## src/rtl/serial_subtractor.sv

```systemverilog
// Bit-serial subtractor: computes a - b - bin one bit per clock, LSB first.
// A start in IDLE or DONE latches the operands; RUN lasts WIDTH cycles and
// DONE presents a one-cycle done pulse. diff/bout change only on entry to DONE
// and hold the last completed result otherwise.
module serial_subtractor #(
    parameter int WIDTH = 8
) (
    input  logic             clk,
    input  logic             rst,
    input  logic             start,
    input  logic [WIDTH-1:0] a,
    input  logic [WIDTH-1:0] b,
    input  logic             bin,
    output logic             busy,
    output logic             done,
    output logic [WIDTH-1:0] diff,
    output logic             bout
);

    localparam int CW = (WIDTH > 1) ? $clog2(WIDTH) : 1;

    typedef enum logic [1:0] {
        IDLE = 2'd0,
        RUN  = 2'd1,
        DONE = 2'd2
    } state_t;

    state_t           state_r;
    state_t           next_state_s;
    logic [WIDTH-1:0] a_r;
    logic [WIDTH-1:0] b_r;
    logic             br_r;
    logic [CW-1:0]    cnt_r;
    logic [WIDTH-1:0] res_r;
    logic [WIDTH-1:0] diff_r;
    logic             bout_r;
    logic             busy_r;
    logic             done_r;
    logic             busy_s;
    logic             done_s;
    logic             accept_s;
    logic             last_bit_s;
    logic [1:0]       bit_s;

    // One full-subtractor cell: returns {borrow_out, difference_bit}.
    function automatic logic [1:0] sub_bit(input logic x, input logic y, input logic br);
        logic d;
        logic br_next;
        d       = x ^ y ^ br;
        br_next = (~x & y) | (~(x ^ y) & br);
        return {br_next, d};
    endfunction

    // Acceptance, last-bit detection and the current bit's subtraction.
    always_comb begin
        accept_s   = start && ((state_r == IDLE) || (state_r == DONE));
        last_bit_s = (cnt_r == CW'(WIDTH - 1));
        bit_s      = sub_bit(a_r[cnt_r], b_r[cnt_r], br_r);
    end

    // State register.
    always_ff @(posedge clk) begin
        if (rst) begin
            state_r <= IDLE;
        end else begin
            state_r <= next_state_s;
        end
    end

    // Next-state logic; start is ignored while in RUN.
    always_comb begin
        next_state_s = state_r;
        case (state_r)
            IDLE: begin
                if (start) begin
                    next_state_s = RUN;
                end else begin
                    next_state_s = IDLE;
                end
            end
            RUN: begin
                if (last_bit_s) begin
                    next_state_s = DONE;
                end else begin
                    next_state_s = RUN;
                end
            end
            DONE: begin
                if (start) begin
                    next_state_s = RUN;
                end else begin
                    next_state_s = IDLE;
                end
            end
            default: begin
                next_state_s = IDLE;
            end
        endcase
    end

    // Output decode from the upcoming state so busy/done can be registered.
    always_comb begin
        busy_s = 1'b0;
        done_s = 1'b0;
        case (next_state_s)
            RUN:     busy_s = 1'b1;
            DONE:    done_s = 1'b1;
            default: begin
                busy_s = 1'b0;
                done_s = 1'b0;
            end
        endcase
    end

    // Registered status outputs.
    always_ff @(posedge clk) begin
        if (rst) begin
            busy_r <= 1'b0;
            done_r <= 1'b0;
        end else begin
            busy_r <= busy_s;
            done_r <= done_s;
        end
    end

    // Operand latch, bit counter, running borrow and partial result shifter.
    always_ff @(posedge clk) begin
        if (rst) begin
            a_r   <= '0;
            b_r   <= '0;
            br_r  <= 1'b0;
            cnt_r <= '0;
            res_r <= '0;
        end else if (accept_s) begin
            a_r   <= a;
            b_r   <= b;
            br_r  <= bin;
            cnt_r <= '0;
            res_r <= '0;
        end else if (state_r == RUN) begin
            br_r  <= bit_s[1];
            res_r <= {bit_s[0], res_r[WIDTH-1:1]};
            if (!last_bit_s) begin
                cnt_r <= cnt_r + CW'(1);
            end else begin
                cnt_r <= cnt_r;
            end
        end else begin
            br_r  <= br_r;
            cnt_r <= cnt_r;
        end
    end

    // Result registers: updated only on the transition into DONE.
    always_ff @(posedge clk) begin
        if (rst) begin
            diff_r <= '0;
            bout_r <= 1'b0;
        end else if ((state_r == RUN) && last_bit_s) begin
            diff_r <= {bit_s[0], res_r[WIDTH-1:1]};
            bout_r <= bit_s[1];
        end else begin
            diff_r <= diff_r;
            bout_r <= bout_r;
        end
    end

    assign busy = busy_r;
    assign done = done_r;
    assign diff = diff_r;
    assign bout = bout_r;

endmodule

```

## config.mk

```make
export PLATFORM = asap7
export DESIGN_NAME = serial_subtractor
export DESIGN_NICKNAME = d
export VERILOG_FILES = /design/src/rtl/serial_subtractor.sv
export SDC_FILE = /design/constraint.sdc
export NUM_CORES = 1
export LEC_CHECK = 0
export BUFFER_PORTS_ARGS = -buffer_cell BUFx2_ASAP7_75t_R
export CAP_MARGIN = 20
export CORE_ASPECT_RATIO = 1.4
export CORE_MARGIN = 2
export CORE_UTILIZATION = 50
export CORNER = WC
export DETAILED_ROUTE_END_ITERATION = 7
export GPL_TIMING_DRIVEN = 0
export PLACE_DENSITY = 0.82
export SYNTH_ARGS = -nofsm -noshare
export SYNTH_HDL_FRONTEND = slang
export SYNTH_SLANG_ARGS = --single-unit
export TNS_END_PERCENT = 5
```

## constraint.sdc

```tcl
# times in ps, capacitances in fF
create_clock -name clk -period 640 [get_ports clk]
set_clock_uncertainty 20 [all_clocks]
set_input_delay 32 -clock clk [delete_from_list [all_inputs] [get_ports clk]]
set_output_delay 32 -clock clk [all_outputs]
set_load 10 [all_outputs]
```

==> results of run 1 <==
worst min-delay path: stages:
cell and delay (ps):
BUFx2 23, OR5x1 33, BUFx6f 32, INVx1 14
cell type report:
| class | count | area, um2 |
|---|---|---|
| Tap cell | 60 | 1.750 |
| Sequential cell | 38 | 11.08 |
| Multi-Input combinational cell | 98 | 10.42 |
| Fill cell | 268 | 16.83 |
| Clock buffer | 8 | 0.7582 |
| Timing Repair Buffer | 48 | 3.499 |
| Inverter | 31 | 1.385 |
| Buffer | 36 | 2.829 |
through the flow:
stage | util (%) | power (W) | worst slack (ps) | area, um2 | hold WS [ps]
global placement | 61.08 | 0.00008545 | 142.9 | 29.66 | 56.02
global route | 65.35 | 0.0001202 | 116.9 | 31.73 | 3.393
detailed placement | 61.08 | 0.00008566 | 143.6 | 29.66 | 57.51
finish | 65.35 | 0.0001169 | 135.6 | 31.73 | 5.614
floorplan | - | 0.00008203 | 171.1 | 25.72 | 42.71
CTS | 64.14 | 0.0001165 | 133.8 | 31.14 | 0.9382
routing by layer:
layer | up-vias | wire, um | track usage [%]
M7 | - | 0 | 0
M3 | 80 | 225 | 9.655
M1 | 760 | - | -
M5 | 0 | 23 | 2.293
M2 | 933 | 157 | 7.911
M4 | 19 | 49 | 2.316
M6 | 0 | 0 | 0
timing repair:
item,in CTS,in global routing
hold buffers,10,8
endpoints found under the hold margin,9,8
endpoints found under the setup margin,0,0
power by group:
part	switching [W]	internal (W)	total, W
registers	0.00000224	0.0000588	0.0000611
clock network	0.0000174	0.0000147	0.0000322
logic	0.0000103	0.0000131	0.0000236
total	0.0000299	0.0000866	0.000117
how the worst max path moves through the flow:
stage,cells past startpoint,end
final,8,res_r[7]
after global placement,8,res_r[7]
after CTS,8,res_r[7]
after global routing,8,res_r[7]
after floorplan,8,res_r[7]
after detailed placement,8,res_r[7]
cells in the final DEF, fill, tap and decap left out, drive strengths merged:
master	count
AND2	2
AND3	3
AND4	2
AO21	11
AOI21	2
BUF	92
DFFHQN	38
FA	1
INV	31
NAND2	27
NOR2	1
OA21	2
OA211	30
OAI21	2
OAI22	9
OR3	4
OR4	1
OR5	1
sequential cells by signal, summed over array words and instances, names as in the netlist, 3 cells and up:
register	cells
diff	8
res_r	7
b_r	8
a_r	8
cnt_r	3
cell usage after synthesis, drive strengths merged, types with 3 or more instances:
cell type | n | area [um2]
OR3 | 4 | 0.3499
BUF | 36 | 2.829
AND3 | 3 | 0.2624
NAND2 | 27 | 2.479
OA211 | 30 | 3.499
AO21 | 11 | 0.9623
DFFHQN | 38 | 11.08
INV | 31 | 1.385
OAI22 | 9 | 1.312
cell families (layout without fill, tap and decap cells):
logic type               after synthesis  in the layout  share of synthesized area (%)
AND/OR/NAND/NOR                       41             41                          14.68
flip-flops                            38             38                          43.08
buffers and inverters                 67            123                          16.38
AO/OA/AOI/OAI                         56             56                          25.06
adder cells (fa/ha/maj)                1              1                         0.7937
==> metrics.md, run 1 <==
| Metric | Value |
|---|---|
| CTS tree | `done` |
| Root buf cell | `BUFx2` |
| Layout Cells excl Fill | `between 300 and 400` |
| Final wirelength | `455 um` |
| Worst path arrival time | `roughly 550 ps` |
| Yosys warns | `1` |
| CTS Buf Count | `5` |
| Status | `finished clean` |
| Setup-failing EPs final | `0` |
| Post-CTS resize count | `0` |
| Final max-slew violation count | `0` |
| Io pins | `31` |
| Nets@finish | `279` |
| Via count | `about 1800` |
| P&R area growth vs syn | `23.36%` |
| Register area share after synthesis | `43.08%` |
| Post-Syn Nets | `224` |
| Clk buf depth | `2` |
| Count of cell types in the netlist | `23` |
| Initial Util | `between 50% and 60%` |
| Congestion Overflow GR | `0` |
| Crit-path cells | `BUFx3 > INVx1 > OA211x2 > OR3x1 > NAND2x1 > FAx1 > OA211x2 > BUFx2` |
| Setup bufs post-CTS | `0` |
| Max Fclk | `1983 MHz` |
| Vias in the first global route | `1744` |
| # Max-Cap Violations | `0` |
| Drt first pass iters | `3` |
| Worst Reg-to-Reg Cells | `8` |
| Post-Syn Area | `25.72 um2` |
| Reg2reg start | `cnt_r[1]` |
| WS Path Type | `register to register` |
| Minimum clock period | `504.4 ps` |
| Hold Startpoint | `rst` |
| Leakage power total | `389.6 nW` |
| Ant. Diodes | `0` |
| Final Hold Viols | `0` |
| Starting DRT DRC Count | `38` |
| GRT Total Usage | `4.545%` |
| Top FF cell, synth | `DFFHQNx1` |
| Worst Tran Pin Value | `just over 90 ps` |
| Most frequent CP cell | `OA211x2` |
| Largest net degree at the start of global routing | `12` |
| Post-synth ARST share | `0%` |
| Chip Height | `12.49 um` |
| Num Clock Sinks | `38` |
| Detailed Place HPWL | `between 300 and 400 um` |
| Setup tns final | `0 ps` |
| Max IR drop VDD | `1193 uV` |
| DRC | `0` |
| Hold WC Path Type | `primary input to register` |
| First-pass GRT wire length | `729 um` |
| Fraction of layout cells with a size suffix above 1 | `49.81%` |
| Crit-path max cell delay | `slightly below 90 ps` |
| Die ar. | `roughly 130 um2` |
| WP buf/inv | `3` |
| Max_slew headroom | `71.50%` |
| Core Rows | `30` |
| Unrepaired setup endpoints after global routing | `no` |
| H-tree depth | `2` |
| WHS Path Cells | `4` |
| Setup crit start | `cnt_r[1]` |
| Worst-Skew Late Latency | `80 ps` |
| End of the worst register-to-register path | `res_r[7]` |
| Antenna-violating nets left | `0` |
| Worst setup SP type | `register` |
| Peak fanout along the critical path | `9` |
| Hold path endpoint | `state_r[1]` |
| DP Cell Count | `about 290` |
| Yosys reg bits | `38` |
| Crit share post-route | `roughly 79%` |
| Pwr Density | `3686 nW/um2` |
| Input/output buffers | `30` |
| Vias per inst | `5.618` |
| Cells after synthesis | `203` |
| Die W | `roughly 10 um` |
| Data required time of the worst path | `681 ps` |
| Critical Path Slowest Stage Cell | `FAx1` |
| Reg-to-reg setup timing slack | `136 ps` |
| Crit path capture type | `register` |
| Clock slew at reported path FFs | `~55 ps` |
| Largest delay contributor family on the critical path | `compound AO/OA/AOI/OAI gates` |
| Mean post-synth cell area | `0.1267 um2` |
| GP Congestion | `0.5106` |
| Routed WL per cell | `approximately 1.4 um` |
| Core region area | `just under 50 um2` |
(Power assumes the default switching activity.)
==> run 2: changes to the inputs <==
PLACE_DENSITY = 0.85   (was 0.82)
clock period = 460 ps   (was 640 ps; I/O delays follow)
==> run 2 against run 1 <==
Net effect: design area is 1.6% higher; critical endpoint is now diff[7]; count of clock-buffer cells in the layout did not move; fmax increased by 6.0%; worst hold slack better by 11 ps; global-route usage grew 0.18 points; sequential power grew 39%; worst setup slack worse by 150 ps; combinational power grew 49%; register-to-register slack got worse by 150 ps; largest power group unchanged; the flow now finishes with violations (setup timing); clock power grew 40%; via count is 1.9% higher.
==> metrics.md, run 2 (synthesis gave the netlist of run 1 again) <==
| Metric | Value |
|---|---|
| Largest net degree at the start of global routing | `12 (unchanged)` |
| Tot Pwr | `0.0001654 W (+41%)` |
| Clk buf depth | `2 (unchanged)` |
| GR Util M3 | `9.630% (-0.025 points)` |
| Crit-path cells | `BUFx6f > NAND2x1 > OA211x2 > OR3x1 > NAND2x1 > FAx1 > BUFx3 > INVx2 > OAI22x1` |
| Core Rows | `30 (unchanged)` |
| CTS Buf Count | `5 (unchanged)` |
| Reg-to-reg setup timing slack | `-16 ps (-152 ps)` |
| Vias in the first global route | `1795 (+2.9%)` |
| Crit path capture type | `register` |
| P&R area growth vs syn | `25.34%` |
| Most frequent CP cell | `NAND2x1` |
| Fill count | `246 (-8.2%)` |
| Input/output buffers | `30 (unchanged)` |
| Dpl ws | `-24.39 ps (-167.9 ps)` |
| Worst-Skew Late Latency | `80 ps (about the same)` |
| Routed WL per cell | `1.426 um (about the same)` |
| Drt first pass iters | `3 (unchanged)` |
| Most frequent cells in the layout | `83 x BUFx2, 38 x DFFHQNx1, 30 x OA211x2` |
| Detailed Place HPWL | `333.8 um (about the same)` |
| Crit share post-route | `103.5% (+25 points)` |
| Vias per inst | `5.636 (+0.32%)` |
| GRT M4 Usage | `2.772% (+0.46 points)` |
| Root buf cell | `BUFx2` |
| First-pass GRT wire length | `770 um (+5.6%)` |
| Most Crowded Layer GR | `M3` |
| Num Clock Sinks | `38 (unchanged)` |
| Max IR drop VDD | `1240 uV (+3.9%)` |
| Minimum clock period | `476.0 ps (-28.40 ps)` |
| GP Congestion | `0.5126 (+0.39%)` |
| Unrepaired setup endpoints after global routing | `yes` |
| Max Fclk | `2101 MHz (+6.0%)` |
| Final wirelength | `462 um (+1.5%)` |
| GRT Total Usage | `4.720% (+0.18 points)` |
| Clock slew at reported path FFs | `56 ps (about the same)` |
| Peak fanout along the critical path | `5 (-4)` |
| Critical Path Slowest Stage Cell | `DFFHQNx1` |
| Most common cell after layout, fill and taps aside | `BUFx2` |
| CTS tree | `done` |
| # Max-Cap Violations | `0 (unchanged)` |
| Nets@finish | `284 (+1.8%)` |
| Worst Reg-to-Reg Cells | `9 (+1)` |
| Data required time of the worst path | `496 ps (-185 ps)` |
| Crit-path max cell delay | `103 ps (+17 ps)` |
| Initial Util | `52.97% (unchanged)` |
| Worst Tran Pin Value | `84.52 ps (-6.685 ps)` |
| DRC | `0 (unchanged)` |
| Final max-slew violation count | `0 (unchanged)` |
| WP buf/inv | `3 (unchanged)` |
| Core region area | `48.55 um2 (unchanged)` |
| Chip Height | `12.49 um (unchanged)` |
| Largest delay contributor family on the critical path | `flip-flops` |
| Setup-failing EPs final | `2 (+2)` |
| WL M2 | `170 um (+8.3%)` |
| Max_slew headroom | `73.59% (+2.1 points)` |
| Ant. Diodes | `0 (unchanged)` |
| H-tree depth | `2 (unchanged)` |
| Reg2reg start | `cnt_r[0]` |
| Antenna-violating nets left | `0 (unchanged)` |
| Failing checks | `setup timing` |
| Setup slack after layout | `-16.01 ps (-151.6 ps)` |
| Congestion Overflow GR | `0 (unchanged)` |
| Critical path capture point | `diff[7]` |
| DR WL M4 | `48 um (-2.0%)` |
| Hold WC Path Type | `primary input to register` |
| DR WL M3 | `223 um (-0.89%)` |
| M2 Use GR | `8.923% (+1.0 points)` |
| WS Path Type | `register to register` |
| Worst path arrival time | `512 ps (-34 ps)` |
| Pwr Density | `5130 nW/um2 (+39%)` |
| Io pins | `31 (unchanged)` |
| Starting DRT DRC Count | `35 (-7.9%)` |
| Via count | `1826 (+1.9%)` |
| Leakage power total | `399.3 nW (+2.5%)` |
| Setup crit start | `cnt_r[0]` |
| Status | `finished, violations left` |
| Critical path depth | `9 (+1)` |
| End of the worst register-to-register path | `diff[7]` |
| Die ar. | `125.6 um2 (unchanged)` |
| Worst setup SP type | `register` |
| Die W | `10.06 um (unchanged)` |
| Final Hold Viols | `0 (unchanged)` |
| Fraction of layout cells with a size suffix above 1 | `51.52% (+1.7 points)` |
## run 2: cell count changes in the layout (fill, tap and decap cells not counted), sizes merged
cell	delta
BUF	+5
## run 2: power breakdown
group          switching, W   total, W  internal (W)
Clock             0.0000246  0.0000451     0.0000205
Sequential       0.00000325  0.0000851     0.0000818
Combinational     0.0000149  0.0000351     0.0000200
Total             0.0000427   0.000165      0.000122
## run 2: area by class of cell
cell class	instances	area (um2)	area share (%)
buffer	35	2.829	8.774
tap	60	1.750	5.427
sequential	38	11.08	34.37
multi-input combinational	98	10.42	32.34
clock buffer	8	0.7582	2.352
timing repair buffer	54	3.980	12.35
inverter	31	1.414	4.387
## run 2: worst min path at each step
stage | start | end | slack (ps) | cells after the start
6_report | a[1] | a_r[1] | 16 | 4
5_1_grt | b[7] | b_r[7] | 11 | 4
4_1_cts | start | br_r | 4 | 4
3_5_place_dp | res_r[4] | diff[3] | 56 | 1
3_3_place_gp | res_r[5] | diff[4] | 56 | 1
2_1_floorplan | bin | br_r | 34 | 2
## run 2: stage by stage
step           setup TNS [ps]  cells  area (um2)  util, %  hold slack [ps]
3_3_place_gp           -21.53    293       29.73    61.23            55.97
4_1_cts                -15.56    323       32.16    66.25            3.565
6_report               -16.73    324       32.24    66.40            16.47
5_1_grt                -44.71    324       32.24    66.40            10.82
3_5_place_dp           -24.39    293       29.73    61.23            56.45
2_1_floorplan               0    203       25.79        -            33.71
## run 2: what timing repair did
item	CTS	global route
hold buffers	20	1
resized for setup	3	0
gates cloned	1	0
pin swaps	9	4
setup buffers	2	0
endpoints found under the setup margin	2	2
hold endpoints to repair	27	1
## run 2: worst register-to-register path, stage by stage (launching register included)
cell	delay (ps)
DFFHQNx1	103
BUFx6f	40
NAND2x1	14
OA211x2	52
OR3x1	48
NAND2x1	30
FAx1	76
BUFx3	42
INVx2	11
OAI22x1	16
## run 2: metal layers
layer / share of wire (%) / vias to the layer above
M3: 48 / 90
M6: 0 / 0
M4: 10 / 14
M7: 0 / -
M5: 4.1 / 0
M2: 37 / 952
M1: - / 770
==> run 3: changes to the inputs <==
SETUP_SLACK_MARGIN = 30.0   (was not set)
clock period = 390 ps   (was 460 ps; I/O delays follow)
==> run 3 against run 2 <==
Net effect: the flow still finishes with violations (setup timing); count of clock-buffer cells in the layout did not move; combinational power rose by 19%; final cell count rose by 0.62%; flip-flop and latch count did not move; non-clock buffer count rose by 2; worst hold slack got worse by 0.61 ps; critical path type unchanged; utilization rose by 0.72 points; routed wire length fell by 1.7%; power rose by 18%; first-iteration DRC count rose by 130%; sequential share of layout area fell by 0.37 points; register-to-register slack got worse by 66 ps.
==> metrics.md, run 3 (synthesis gave the netlist of run 1 again) <==
| Metric | Value |
|---|---|
| Setup slack after layout | `-82.35 ps (-66.34 ps)` |
| Root buf cell | `BUFx2` |
| Fill count | `252 (+2.4%)` |
| Vias in the first global route | `1776 (-1.1%)` |
| Critical Path Slowest Stage Cell | `DFFHQNx1` |
| Worst Reg-to-Reg Cells | `7 (-2)` |
| Crit share post-route | `121.1% (+18 points)` |
| First-pass GRT wire length | `766 um (-0.52%)` |
| Chip Height | `12.49 um (unchanged)` |
| Input/output buffers | `30 (unchanged)` |
| WS Path Type | `register to register` |
| Largest delay contributor family on the critical path | `compound AO/OA/AOI/OAI gates` |
| Pwr Density | `5986 nW/um2 (+17%)` |
| Peak fanout along the critical path | `10 (+5)` |
| Final Hold Viols | `0 (unchanged)` |
| Clock share of power | `27.1% (-0.2 points)` |
| Setup-failing EPs final | `4 (+2)` |
| WP buf/inv | `2 (-1)` |
| Via count | `1806 (-1.1%)` |
| Fraction of layout cells with a size suffix above 1 | `51.88% (+0.36 points)` |
| Reg2reg start | `cnt_r[0]` |
| Largest net degree at the start of global routing | `12 (unchanged)` |
| Sequential Power Share | `51.4% (about the same)` |
| Hold path endpoint | `state_r[1]` |
| Comb pwr share | `21.4% (+0.2 points)` |
| # Max-Cap Violations | `0 (unchanged)` |
| Data required time of the worst path | `429 ps (-66 ps)` |
| Crit-path cells | `BUFx3 > OA211x2 > OR3x1 > NAND2x1 > FAx1 > OA211x2 > BUFx3` |
| Hold WC Path Type | `primary input to register` |
| Core Rows | `30 (unchanged)` |
| CTS Buf Count | `5 (unchanged)` |
| Routed WL per cell | `1.393 um (-2.3%)` |
| Initial Util | `52.97% (unchanged)` |
| Nets@finish | `286 (+0.70%)` |
| Max IR drop VDD | `1382 uV (+11%)` |
| Final wirelength | `454 um (-1.7%)` |
| Unrepaired setup endpoints after global routing | `yes` |
| Minimum clock period | `472.3 ps (-3.657 ps)` |
| Switching part of the total | `25.66% (-0.18 points)` |
| DP Cell Count | `293 (unchanged)` |
| Pint | `0.0001446 W (+18%)` |
| Vias per inst | `5.540 (-1.7%)` |
| GP Congestion | `0.5141 (+0.29%)` |
| Failing checks | `setup timing` |
| Die W | `10.06 um (unchanged)` |
| Clk buf depth | `2 (unchanged)` |
| Final max-slew violation count | `0 (unchanged)` |
| DRC | `0 (unchanged)` |
| Detailed Place HPWL | `337.2 um (+1.0%)` |
| WHS Path Cells | `5 (+1)` |
| Io pins | `31 (unchanged)` |
| Clock slew at reported path FFs | `53 ps (-2 ps)` |
| Leakage power total | `409.9 nW (+2.7%)` |
| Post-route cell area | `32.59 um2 (+1.1%)` |
| Die ar. | `125.6 um2 (unchanged)` |
| Crit path capture type | `register` |
| Num Clock Sinks | `38 (unchanged)` |
| Hold Startpoint | `rst` |
| GRT Total Usage | `4.676% (-0.045 points)` |
| Congestion Overflow GR | `0 (unchanged)` |
| Reg-to-reg setup timing slack | `-82 ps (-66 ps)` |
| CTS tree | `done` |
| Antenna-violating nets left | `0 (unchanged)` |
| Max Fclk | `2117 MHz (+0.77%)` |
| Drt first pass iters | `2 (-1)` |
| NetSw | `0.00005005 W (+17%)` |
| H-tree depth | `2 (unchanged)` |
| Crit-path max cell delay | `102 ps (about the same)` |
| Status | `finished, violations left` |
| P&R area growth vs syn | `26.70%` |
| Worst Tran Pin Value | `92.83 ps (+8.318 ps)` |
| Layout Cells excl Fill | `326 (+0.62%)` |
| Worst setup SP type | `register` |
| Most frequent cells in the layout | `81 x BUFx2, 38 x DFFHQNx1, 30 x OA211x2` |
| Core region area | `48.55 um2 (unchanged)` |
| Ant. Diodes | `0 (unchanged)` |
| Worst path arrival time | `512 ps (about the same)` |
| Worst-Skew Late Latency | `78 ps (-2 ps)` |
| Max_slew headroom | `70.99% (-2.6 points)` |
| End of the worst register-to-register path | `res_r[7]` |
| Worst hold slack | `15.86 ps (-0.6060 ps)` |
| Most common cell after layout, fill and taps aside | `BUFx2` |
| Placed Area | `29.74 um2 (about the same)` |
| Starting DRT DRC Count | `79 (+130%)` |
## run 3: changes by cell type in the layout (fill, tap and decap cells not counted)
| cell | before | now |
|---|---|---|
| BUFx2 | 83 | 81 |
| BUFx3 | 9 | 11 |
| AND2x2 | 2 | 1 |
| AND2x4 | 0 | 1 |
| BUFx4f | 2 | 3 |
| BUFx6f | 2 | 3 |
## run 3: what timing repair did
item                       4_1_cts  5_1_grt
setup endpoints to repair        6       13
setup buffers                    3        0
gates resized for setup          4        7
hold buffers                    21        0
pin swaps                        6        7
hold endpoints to repair        27        0
cloned                           1        0
## run 3: worst min-delay path, delay by kind of cell
family                 cells  cell delay, ps
and+or+nand+nor            1              32
buffers and inverters      4              91
## run 3: worst max path at each step
stage,start,depth (start not counted),to,slack [ps]
after global routing,cnt_r[0],8,res_r[7],-96
after global placement,cnt_r[1],8,res_r[7],-93
after detailed placement,cnt_r[0],7,res_r[7],-93
after floorplan,cnt_r[0],7,res_r[7],-69
after CTS,cnt_r[0],7,res_r[7],-85
final,cnt_r[0],7,res_r[7],-82
## run 3: power by group through the flow
stage	sequential [W]	clock (W)	combinational, W
global placement	0.000104	0	0.0000362
global route	0.000101	0.0000567	0.0000441
CTS	0.000100	0.0000536	0.0000412
finish	0.000100	0.0000529	0.0000418
floorplan	0.000104	0	0.0000310
detailed placement	0.000104	0	0.0000365
## run 3: stage by stage
stage,utilization [%],setup WS (ps),power [W],TNS [ps]
after floorplan,-,-69.07,0.0001347,-115.6
after global placement,61.26,-92.94,0.0001402,-175.2
after detailed placement,61.26,-92.69,0.0001406,-179.6
after CTS,66.73,-85.44,0.0001951,-235.0
after global routing,67.12,-95.89,0.0002015,-264.4
final,67.12,-82.35,0.0001951,-219.1
## run 3: area by class of cell
type | count | area (um2) | share of cell area, %
timing repair buffer | 55 | 4.141 | 12.71
sequential | 38 | 11.08 | 34.00
tap | 60 | 1.750 | 5.369
inverter | 31 | 1.414 | 4.340
buffer | 36 | 2.960 | 9.083
clock buffer | 8 | 0.7582 | 2.327
multi-input combinational | 98 | 10.48 | 32.17
## run 3: layer usage
layer / vias to the layer above / wire length (um) / GRT usage (%)
M1: 774 / - / -
M2: 934 / 165 / 8.583
M3: 81 / 220 / 9.754
M4: 17 / 48 / 2.707
M5: 0 / 19 / 1.761
M6: 0 / 0 / 0
M7: - / 0 / 0
